### config.mk
export PLATFORM = asap7
export DESIGN_NAME = uart_rx_sampler
export DESIGN_NICKNAME = d
export VERILOG_FILES = /design/src/rtl/uart_rx_sampler.sv
export SDC_FILE = /design/constraint.sdc
export NUM_CORES = 1
export LEC_CHECK = 0
export ABC_AREA = 1
export BUFFER_PORTS_ARGS = -buffer_cell BUFx3_ASAP7_75t_R
export CORE_UTILIZATION = 42
export CORNER = TC
export CTS_CLUSTER_DIAMETER = 20
export CTS_CLUSTER_SIZE = 28
export DETAILED_ROUTE_END_ITERATION = 7
export GPL_TIMING_DRIVEN = 0
export MAX_ROUTING_LAYER = M5
export PLACE_DENSITY = 0.6
export SLEW_MARGIN = 25
export SYNTH_ARGS = -nofsm -noshare
export SYNTH_HDL_FRONTEND = slang
export SYNTH_SLANG_ARGS = --single-unit
### constraint.sdc
# times in ps, capacitances in fF
create_clock -name clk -period 720 [get_ports clk]
set_input_delay 144 -clock clk [delete_from_list [all_inputs] [get_ports clk]]
set_output_delay 144 -clock clk [all_outputs]
set_load 2 [all_outputs]
### src/rtl/uart_rx_sampler.sv
`default_nettype none
// +--------------------------------------------------------------------------+
// | Module   : uart_rx_sampler                                               |
// | Function : Oversampling UART receiver front end, 8N1 (8E1 when the       |
// |            UART_RX_PARITY_EN macro is defined).                          |
// | Revision : 1.0                                                           |
// +--------------------------------------------------------------------------+
module uart_rx_sampler #(
    parameter int CLKS_PER_BIT = 16
) (
    input  logic       clk,
    input  logic       rst_n,
    input  logic       rx,
    output logic [7:0] rx_data,
    output logic       rx_ready,
    output logic       frame_err,
    output logic       parity_err,
    output logic       busy
);

    localparam int c_HALF  = CLKS_PER_BIT / 2;
    localparam int c_CNT_W = $clog2(CLKS_PER_BIT);
    localparam logic [c_CNT_W-1:0] c_HALF_LAST = c_CNT_W'(c_HALF - 1);
    localparam logic [c_CNT_W-1:0] c_BIT_LAST  = c_CNT_W'(CLKS_PER_BIT - 1);

    localparam logic [2:0] c_S_IDLE   = 3'd0;
    localparam logic [2:0] c_S_START  = 3'd1;
    localparam logic [2:0] c_S_DATA   = 3'd2;
    localparam logic [2:0] c_S_STOP   = 3'd3;
    localparam logic [2:0] c_S_BREAK  = 3'd4;
`ifdef UART_RX_PARITY_EN
    localparam logic [2:0] c_S_PARITY = 3'd5;
`endif

    logic               r_sync1;
    logic               r_sync2;
    logic               w_rxs;
    logic [2:0]         r_state;
    logic [2:0]         w_next;
    logic [c_CNT_W-1:0] r_cnt;
    logic [3:0]         r_bitcnt;
    logic [7:0]         r_shift;
    logic [7:0]         r_data;
    logic               r_ready;
    logic               r_ferr;
    logic               w_tick;
    logic               w_par_ok;

    always_ff @(posedge clk or negedge rst_n) begin
        if (!rst_n) begin
            r_sync1 <= 1'b1;
            r_sync2 <= 1'b1;
        end else begin
            r_sync1 <= rx;
            r_sync2 <= r_sync1;
        end
    end

    assign w_rxs = r_sync2;

    // First sample lands mid start bit; every later one is a full bit apart.
    assign w_tick = (r_state == c_S_START) ? (r_cnt == c_HALF_LAST)
                                           : (r_cnt == c_BIT_LAST);

    always_ff @(posedge clk or negedge rst_n) begin
        if (!rst_n) begin
            r_state <= c_S_IDLE;
        end else begin
            r_state <= w_next;
        end
    end

    always_comb begin
        w_next = r_state;
        case (r_state)
            c_S_IDLE: begin
                if (!w_rxs) w_next = c_S_START;
            end
            c_S_START: begin
                if (w_tick) w_next = w_rxs ? c_S_IDLE : c_S_DATA;
            end
            c_S_DATA: begin
                if (w_tick && (r_bitcnt == 4'd7)) begin
`ifdef UART_RX_PARITY_EN
                    w_next = c_S_PARITY;
`else
                    w_next = c_S_STOP;
`endif
                end
            end
`ifdef UART_RX_PARITY_EN
            c_S_PARITY: begin
                if (w_tick) w_next = c_S_STOP;
            end
`endif
            c_S_STOP: begin
                if (w_tick) w_next = w_rxs ? c_S_IDLE : c_S_BREAK;
            end
            c_S_BREAK: begin
                if (w_rxs) w_next = c_S_IDLE;
            end
            default: w_next = c_S_IDLE;
        endcase
    end

    always_comb begin
        busy = (r_state != c_S_IDLE);
    end

    always_ff @(posedge clk or negedge rst_n) begin
        if (!rst_n) begin
            r_cnt    <= '0;
            r_bitcnt <= 4'd0;
            r_shift  <= 8'h00;
        end else begin
            // Reloading at each sample point keeps the sample grid drift-free.
            if ((r_state == c_S_IDLE) || w_tick) begin
                r_cnt <= '0;
            end else begin
                r_cnt <= r_cnt + 1'b1;
            end
            if (r_state == c_S_IDLE) begin
                r_bitcnt <= 4'd0;
            end else if ((r_state == c_S_DATA) && w_tick) begin
                r_bitcnt <= r_bitcnt + 4'd1;
                r_shift  <= {w_rxs, r_shift[7:1]};
            end
        end
    end

`ifdef UART_RX_PARITY_EN
    logic r_par_bit;
    logic r_perr;

    always_ff @(posedge clk or negedge rst_n) begin
        if (!rst_n) begin
            r_par_bit <= 1'b0;
        end else if ((r_state == c_S_PARITY) && w_tick) begin
            r_par_bit <= w_rxs;
        end
    end

    assign w_par_ok   = ~(^{r_shift, r_par_bit});
    assign parity_err = r_perr;
`else
    assign w_par_ok   = 1'b1;
    assign parity_err = 1'b0;
`endif

    always_ff @(posedge clk or negedge rst_n) begin
        if (!rst_n) begin
            r_data  <= 8'h00;
            r_ready <= 1'b0;
            r_ferr  <= 1'b0;
`ifdef UART_RX_PARITY_EN
            r_perr  <= 1'b0;
`endif
        end else begin
            r_ready <= 1'b0;
            r_ferr  <= 1'b0;
`ifdef UART_RX_PARITY_EN
            r_perr  <= 1'b0;
`endif
            // A low stop bit outranks any parity result.
            if ((r_state == c_S_STOP) && w_tick) begin
                if (!w_rxs) begin
                    r_ferr <= 1'b1;
                end else if (w_par_ok) begin
                    r_ready <= 1'b1;
                    r_data  <= r_shift;
                end
`ifdef UART_RX_PARITY_EN
                else begin
                    r_perr <= 1'b1;
                end
`endif
            end
        end
    end

    assign rx_data   = r_data;
    assign rx_ready  = r_ready;
    assign frame_err = r_ferr;

endmodule
`default_nettype wire
==> qor.csv, run 1 <==
metric,value,unit
Tcrit/Tclk final,59.17,%
M3 wire length,174,µm
Routed WL,346,µm
DR vias,1372,
DRC errors left,0,
die area,88.81,µm²
Clock Power Share,21.8,%
"Setup Fix Bufs, Post-CTS",0,
Hold WC Path Type,flip-flop to flip-flop,
"Setup violations, final",0,
Die W,9.424,µm
PD cells,5583,nW/µm²
Hold EP,r_sync2,
Maximum Capacitance Violations,0,
vias in the first global route,1313,
Clock Sinks,31,
Max Clock Freq,2.347,GHz
final hold violations,0,
global-route wire length before repair,597,µm
crit path launch type,flip-flop,
Antenna Nets Post-Route,0,
Psw,0.06824,mW
Total GRT Usage,6.928,%
CTS Root Cell,BUFx2,
HP Start,r_sync1,
Hold Crit Depth,1,
synthesis warning total,1,
Slew Limit Fails,0,
Num CTS Buffers,5,
reg2reg start,r_state[2],
Seq pwr share,32.9,%
crit-path cells,NAND2x1 > NOR2x1 > INVx2 > BUFx3,
Final Non-Filler Cells,258,
# H-tree levels,2,
Min Hold Slack,46.06,ps
Int Pwr,0.08761,mW
reg2reg end,r_shift[5],
dpl ws,354.0,ps
Logic pwr share,45.3,%
max_slew headroom,64.05,%
core area,53.93,µm²
Finished Core Util,51.77,%
vias per cell,5.318,
Top Metal Used,M5,
GPL Wtd Cong,0.5924,
worst vdd ir,1556,µV
largest net degree at the start of global routing,32,
overall power,0.1559,mW
number of nets in the layout,207,
Final min period,426.0,ps
Crit-path slowest cell,DFFASRHQNx1,
sw frac,43.78,%
layout cell share with drive strength beyond 1,22.06,%
DP Area,27.18,µm²
Worst Path Buf+Inv,2,
DP Wirelength,258.1,µm
sequential area share after synthesis,50.76,%
Worst Max-Slew Pin Slew,115.1,ps
Synth cell types,25,
endpoint class of the critical path,output pin,
CP max stage delay,93,ps
synth top area cells,"DFFASRHQNx1, NOR2x1, AO21x1, OAI21x1, INVx1",
post-synth top area share,50.76,%
Hold Buf Count CTS,0,
placed cells,251,
R2R cell count,8,
first-pass iteration count of the detailed router,3,
"Cell Area, Synth",23.15,µm²
final setup TNS,0,ps
IO Pins,15,
num rows,27,
Worst-Skew Late Latency,50,ps
cell area after layout,27.92,µm²
crit path max fanout,6,
"Reg clk slew, reported paths",30,ps
unrepaired setup endpoints after global routing,no,
gr ovfl total,0,
FF-to-FF setup slack,380,ps
Post-CTS Resized,0,
Avg WL per Cell,1.341,µm
Synth Area per Inst,0.1503,µm²
data arrival time of the critical path,282,ps
initial core utilization,42.93,%
area delta synth->final,20.59,%
Mapped Cells,154,
Synth area leader,DFFASRHQNx1,
M4 WL post-DR,25,µm
slack of the critical path,294.0,ps
DR iter-0 viols,31,
kind of critical path,flip-flop to output pin,
CTS tree,done,
CTS max path bufs,2,
Max Clock Skew,5.733,ps
status,finished clean,
die span in y,9.424,µm
M2 WL,140,µm
Worst EP required,576,ps
Lkg Pwr,19.68,nW
"delay-heaviest family, CP",flip-flops,
Ant. Diodes,0,
"flops & latches, synth",31,
number of I/O port buffers,13,
==> cell usage in the layout (no fill, tap or decap), types with 2 or more instances in the layout <==
master,Yosys,final
XOR2x2,3,3
OR3x1,4,4
NAND3x2,2,2
NAND2x1,8,8
NOR2x1,20,20
AND3x1,4,4
INVx1,26,26
INVx2,2,2
BUFx2,1,6
TIEHIx1,1,31
BUFx6f,2,2
NAND3x1,2,2
AND2x2,2,2
BUFx3,0,13
OA21x2,2,2
OAI21x1,10,10
AO21x1,14,14
DFFASRHQNx1,31,31
AOI21x1,7,7
AO21x2,3,3
NOR2x2,5,5
==> Yosys cell counts <==
library cell	count
DFFASRHQNx1	31
INVx1	26
NOR2x1	20
AO21x1	14
OAI21x1	10
NAND2x1	8
AOI21x1	7
NOR2x2	5
AND3x1	4
OR3x1	4
AO21x2	3
XOR2x2	3
AND2x2	2
BUFx6f	2
INVx2	2
NAND3x1	2
NAND3x2	2
OA21x2	2
AND4x1	1
BUFx12f	1
BUFx2	1
INVx4	1
OR2x2	1
TIEHIx1	1
TIELOx1	1
==> final cells by class <==
| cell class | count | area (µm²) |
|---|---|---|
| buffer | 4 | 0.6269 |
| clock buffer | 7 | 0.7436 |
| fill | 300 | 26.01 |
| inverter | 29 | 1.341 |
| multi-input combinational | 88 | 9.346 |
| sequential | 31 | 11.75 |
| tap | 54 | 1.575 |
| tie | 32 | 1.400 |
| timing repair buffer | 13 | 1.137 |
==> registers in the layout, summed over array words and instances (netlist names) <==
signal / cells
rx_data: 8
rx_ready: 1
r_sync1: 1
r_sync2: 1
r_state: 3
frame_err: 1
r_shift: 8
r_cnt: 4
r_bitcnt: 4
==> cells by family after synthesis <==
logic type	Yosys count	synth area share, %
AND/OR/NAND/NOR	49	22.23
AO/OA/AOI/OAI	36	16.06
buffers and inverters	33	8.501
flip-flops	31	50.76
XOR/XNOR	3	2.078
other	2	0.3778
==> metal layers <==
metal	track usage, %	up-vias
M1	-	541
M2	11.91	775
M3	10.31	46
M4	2.282	10
M5	1.509	0
M6	-	0
M7	-	-
==> worst max-delay path by stage <==
stage / start / endpoint / slack, ps / depth (start not counted)
2_1_floorplan: r_state[2] / busy / 395 / 3
6_report: r_state[2] / busy / 294 / 4
5_1_grt: r_state[2] / busy / 279 / 4
3_3_place_gp: r_state[2] / busy / 354 / 4
4_1_cts: r_state[2] / busy / 292 / 4
3_5_place_dp: r_state[2] / busy / 354 / 4
==> power groups by stage <==
stage	Combinational [mW]	Sequential, mW	Clock, mW
2_1_floorplan	0.0627	0.0517	0
3_3_place_gp	0.0696	0.0522	0
3_5_place_dp	0.0706	0.0525	0
4_1_cts	0.0709	0.0513	0.0344
5_1_grt	0.0740	0.0517	0.0359
6_report	0.0706	0.0513	0.0340
(Power assumes the default switching activity.)
==> run 2, diff against run 1 <==
--- a/config.mk
+++ b/config.mk
@@ -14,7 +14,7 @@
 export DETAILED_ROUTE_END_ITERATION = 7
 export GPL_TIMING_DRIVEN = 0
 export MAX_ROUTING_LAYER = M5
-export PLACE_DENSITY = 0.6
+export PLACE_DENSITY = 0.63
 export SLEW_MARGIN = 25
 export SYNTH_ARGS = -nofsm -noshare
 export SYNTH_HDL_FRONTEND = slang
==> constraint.sdc (replaced) <==
# times in ps, capacitances in fF
create_clock -name clk -period 360 [get_ports clk]
set_input_delay 72 -clock clk [delete_from_list [all_inputs] [get_ports clk]]
set_output_delay 72 -clock clk [all_outputs]
set_load 2 [all_outputs]
==> run 2 against run 1 <==
  * Setup slack worse by 270 ps
  * Die area is the same
  * Via count down 0.58%
  * Clock power increased by 88%
  * Worst hold slack got worse by 28 ps
  * Global-route usage decreased by 0.15 points
  * Clock skew is 1.9 ps lower
  * Final cell count up 1.2%
  * Critical path depth stayed put
  * Sequential power increased by 97%
  * Routed wire length shrank 2.3%
  * Combinational power rose by 110%
==> qor.csv, run 2 (synthesized netlist as in run 1, its figures left out) <==
metric,value,unit
status,finished clean,
Post-CTS Resized,0,
most frequent cells in the layout,"DFFASRHQNx1, TIEHIx1, INVx1",
Crit-path slowest cell,DFFASRHQNx1,
fillers,294,
CTS Root Cell,BUFx2,
M4 global-route usage,2.236,%
Max Clock Freq,2.975,GHz
DR vias,1364,
die area,88.81,µm²
final hold violations,0,
PD cells,11080,nW/µm²
Ant. Diodes,0,
worst vdd ir,2579,µV
Clock Sinks,31,
endpoint class of the critical path,output pin,
GR M3 Demand/Resource,9.914,%
R2R cell count,8,
num rows,27,
IO Pins,15,
Maximum Capacitance Violations,0,
Hold Crit Depth,1,
Routed WL,338,µm
gr ovfl total,0,
CTS tree,done,
unrepaired setup endpoints after global routing,no,
Hold WC Path Type,primary input to flip-flop,
CP max stage delay,84,ps
vias in the first global route,1351,
Worst Max-Slew Pin Slew,107.7,ps
Slew Limit Fails,0,
Finished Core Util,52.04,%
number of I/O port buffers,13,
"Setup violations, final",0,
HP Start,rx,
Global Route M2 Usage,11.48,%
Max Clock Skew,3.835,ps
GR peak layer,M2,
max_slew headroom,66.33,%
Worst-Skew Late Latency,50,ps
crit path max fanout,6,
final setup TNS,0,ps
Die W,9.424,µm
GPL Wtd Cong,0.5698,
global-route wire length before repair,588,µm
first-pass iteration count of the detailed router,3,
area delta synth->final,21.22,%
CTS max path bufs,2,
Antenna Nets Post-Route,0,
largest net degree at the start of global routing,32,
crit-path cells,NAND2x1 > NOR2x1 > INVx2 > BUFx3,
die span in y,9.424,µm
Worst EP required,288,ps
Hold EP,r_sync1,
initial core utilization,42.93,%
FF-to-FF setup slack,27,ps
data arrival time of the critical path,264,ps
layout cell share with drive strength beyond 1,23.19,%
DR iter-0 viols,22,
DP Wirelength,254,µm
"Reg clk slew, reported paths",28,ps
DRC errors left,0,
# H-tree levels,2,
Total GRT Usage,6.777,%
Final min period,336.1,ps
Tcrit/Tclk final,93.37,%
Avg WL per Cell,1.295,µm
core area,53.93,µm²
vias per cell,5.226,
crit path launch type,flip-flop,
reg2reg end,r_shift[5],
number of nets in the layout,209,
Lkg Pwr,19.91,nW
Num CTS Buffers,5,
reg2reg start,r_state[2],
kind of critical path,flip-flop to output pin,
run 2: cell count changes in the layout (fill, tap and decap cells not counted):
cell,delta
BUFx2,+2
BUFx3,+2
BUFx8,-1
run 2: layer usage:
| metal | up-vias | wire length [µm] |
|---|---|---|
| M5 | 0 | 8 |
| M7 | - | 0 |
| M6 | 0 | 0 |
| M3 | 41 | 168 |
| M4 | 10 | 24 |
| M1 | 546 | - |
| M2 | 767 | 137 |
run 2: cell type report:
type | instances | area, µm² | area share, %
Tie cell | 32 | 1.400 | 4.987
Inverter | 29 | 1.341 | 4.779
Timing Repair Buffer | 15 | 1.312 | 4.675
Buffer | 4 | 0.6269 | 2.234
Sequential cell | 31 | 11.75 | 41.87
Tap cell | 54 | 1.575 | 5.610
Multi-Input combinational cell | 88 | 9.346 | 33.30
Clock buffer | 8 | 0.7144 | 2.545
run 2: how the worst max path moves through the flow:
stage                    start         end  slack [ps]  cells after the start
floorplan           r_state[2]  r_shift[5]          59                      8
global placement    r_state[2]  r_shift[3]          35                      8
detailed placement  r_state[2]  r_shift[5]          33                      8
CTS                 r_state[2]        busy           8                      4
global route        r_state[2]        busy          13                      4
finish              r_state[2]        busy          24                      4
run 2: stage by stage:
stage	cells	instance area, µm²	total power, mW	worst slack (ps)	hold WS, ps
after floorplan	184	24.47	0.2288	59.18	45.33
after global placement	251	27.18	0.2434	34.56	47.25
after detailed placement	251	27.18	0.2456	32.90	47.00
after CTS	259	27.89	0.3094	8.131	15.58
after global routing	261	28.07	0.3233	13.17	12.36
final	261	28.07	0.3110	23.85	17.60
run 2: repair_timing:
action,in CTS,in global routing
hold buffers,0,0
endpoints found under the setup margin,0,1
setup buffers,0,2
run 2: report_power, final:
group | total [mW] | internal [mW] | switching [mW]
registers | 0.101 | 0.0869 | 0.0144
logic | 0.146 | 0.0564 | 0.0893
clock network | 0.0640 | 0.0311 | 0.0329
run 2: critical path, delay by kind of cell (launching register included):
family | cells | cell delay [ps]
buffers and inverters | 2 | 57
flip-flops | 1 | 84
AND/OR/NAND/NOR | 2 | 72
==> run 3, diff against run 2 <==
--- a/config.mk
+++ b/config.mk
@@ -7,14 +7,14 @@
 export LEC_CHECK = 0
 export ABC_AREA = 1
 export BUFFER_PORTS_ARGS = -buffer_cell BUFx3_ASAP7_75t_R
-export CORE_UTILIZATION = 42
+export CORE_UTILIZATION = 40
 export CORNER = TC
 export CTS_CLUSTER_DIAMETER = 20
 export CTS_CLUSTER_SIZE = 28
 export DETAILED_ROUTE_END_ITERATION = 7
 export GPL_TIMING_DRIVEN = 0
 export MAX_ROUTING_LAYER = M5
-export PLACE_DENSITY = 0.63
+export PLACE_DENSITY = 0.6
 export SLEW_MARGIN = 25
 export SYNTH_ARGS = -nofsm -noshare
 export SYNTH_HDL_FRONTEND = slang
==> run 3 against run 2 <==
  * Sequential power about the same
  * Setup slack got worse by 1.2 ps
  * Final cell count increased by 0.38%
  * Critical endpoint unchanged
  * Worst hold slack improved by 0.64 ps
  * Utilization decreased by 0.96 points
  * Clock power about the same
  * Die area increased by 3.9%
  * Via count increased by 0.81%
  * Combinational power about the same
  * Global-route usage decreased by 0.14 points
==> qor.csv, run 3 (synthesized netlist as in run 1, its figures left out) <==
metric,value,unit
Worst-Skew Late Latency,50,ps
"Reg clk slew, reported paths",29,ps
kind of critical path,flip-flop to output pin,
initial core utilization,42.01,%
FF-to-FF setup slack,28,ps
vias in the first global route,1337,
CTS max path bufs,2,
die area,92.31,µm²
Final Non-Filler Cells,262,
GPL Wtd Cong,0.5404,
Num CTS Buffers,5,
DR vias,1375,
Maximum Capacitance Violations,0,
Total GRT Usage,6.637,%
final hold violations,0,
Antenna Nets Post-Route,0,
layout cell share with drive strength beyond 1,23.56,%
Die W,9.608,µm
CTS tree,done,
crit path launch type,flip-flop,
crit path max fanout,6,
Worst EP required,288,ps
Max Clock Freq,2.964,GHz
worst vdd ir,2395,µV
Max Clock Skew,4.181,ps
slack of the critical path,22.65,ps
number of I/O port buffers,13,
number of nets in the layout,210,
unrepaired setup endpoints after global routing,no,
Tcrit/Tclk final,93.71,%
endpoint class of the critical path,output pin,
placed cells,251,
first-pass iteration count of the detailed router,2,
fillers,280,
global-route wire length before repair,583,µm
Lkg Pwr,20.08,nW
Min Hold Slack,18.24,ps
die span in y,9.608,µm
Post-CTS Resized,0,
gr ovfl total,0,
num rows,27,
"Setup violations, final",0,
final setup TNS,0,ps
"Setup Fix Bufs, Post-CTS",0,
FF+latch area,11.75,µm²
Avg WL per Cell,1.305,µm
dpl ws,30.90,ps
# H-tree levels,2,
most frequent cells in the layout,"DFFASRHQNx1, TIEHIx1, INVx1",
vias per cell,5.248,
DRC errors left,0,
area occupied by multi-input gates,9.346,µm²
Ant. Diodes,0,
PD cells,11110,nW/µm²
Final min period,337.3,ps
Clock Sinks,31,
IO Pins,15,
max_slew headroom,65.19,%
Hold WC Path Type,primary input to flip-flop,
data arrival time of the critical path,265,ps
Routed WL,342,µm
Worst Max-Slew Pin Slew,111.4,ps
core area,55.11,µm²
CTS Root Cell,BUFx2,
status,finished clean,
largest net degree at the start of global routing,32,
Hold Buf Count CTS,0,
Slew Limit Fails,0,
area delta synth->final,21.60,%
DR iter-0 viols,10,
DP Wirelength,252,µm
run 3: cell count changes in the layout (fill, tap and decap cells not counted):
cell and delta:
BUFx3 +1
run 3: stage by stage:
stage	util [%]	instance area [µm²]	power, mW
floorplan	-	24.47	0.2288
global placement	49.31	27.18	0.2433
detailed placement	49.31	27.18	0.2453
CTS	50.61	27.89	0.3091
global route	51.08	28.15	0.3253
finish	51.08	28.15	0.3127
run 3: path summary, 6_finish.rpt:
check | startpoint | endpoint | cells past startpoint
worst max-delay path | r_state[0] | busy | 4
worst max register to register | r_state[2] | r_shift[3] | 9
min in group asynchronous | rst_n | r_cnt[3] | 1
max in group asynchronous | rst_n | r_sync2 | 1
worst min register to register | r_sync1 | r_sync2 | 1
worst min-delay path | rx | r_sync1 | 1
run 3: where the power goes:
part           total (mW)  leakage, nW  internal (mW)  switching, mW
registers           0.100         4.64         0.0869         0.0136
logic               0.149         14.7         0.0580         0.0905
clock network      0.0637        0.784         0.0311         0.0326
total               0.313         20.1          0.176          0.137
run 3: area by class of cell:
cell class	instances	area share, %
flip-flops and latches	31	41.74
multi-input cells	88	33.20
inverters	29	4.764
well taps	54	5.593
repair buffers	16	4.972
clock buffers	8	2.538
tie cells	32	4.972
plain buffers	4	2.227
run 3: worst max-delay path: stages (launching register included):
cell	delay (ps)
DFFASRHQNx1	85
NAND2x1	37
NOR2x1	33
INVx2	31
BUFx3	27
run 3: metal layers:
layer / up-vias / part of all wire, % / GRT usage, % / wire length (µm)
M1: 548 / - / - / -
M2: 765 / 39 / 10.75 / 133
M3: 49 / 50 / 10.18 / 172
M4: 13 / 7.9 / 2.372 / 27
M5: 0 / 2.6 / 1.620 / 9
M6: 0 / 0 / - / 0
M7: - / 0 / - / 0
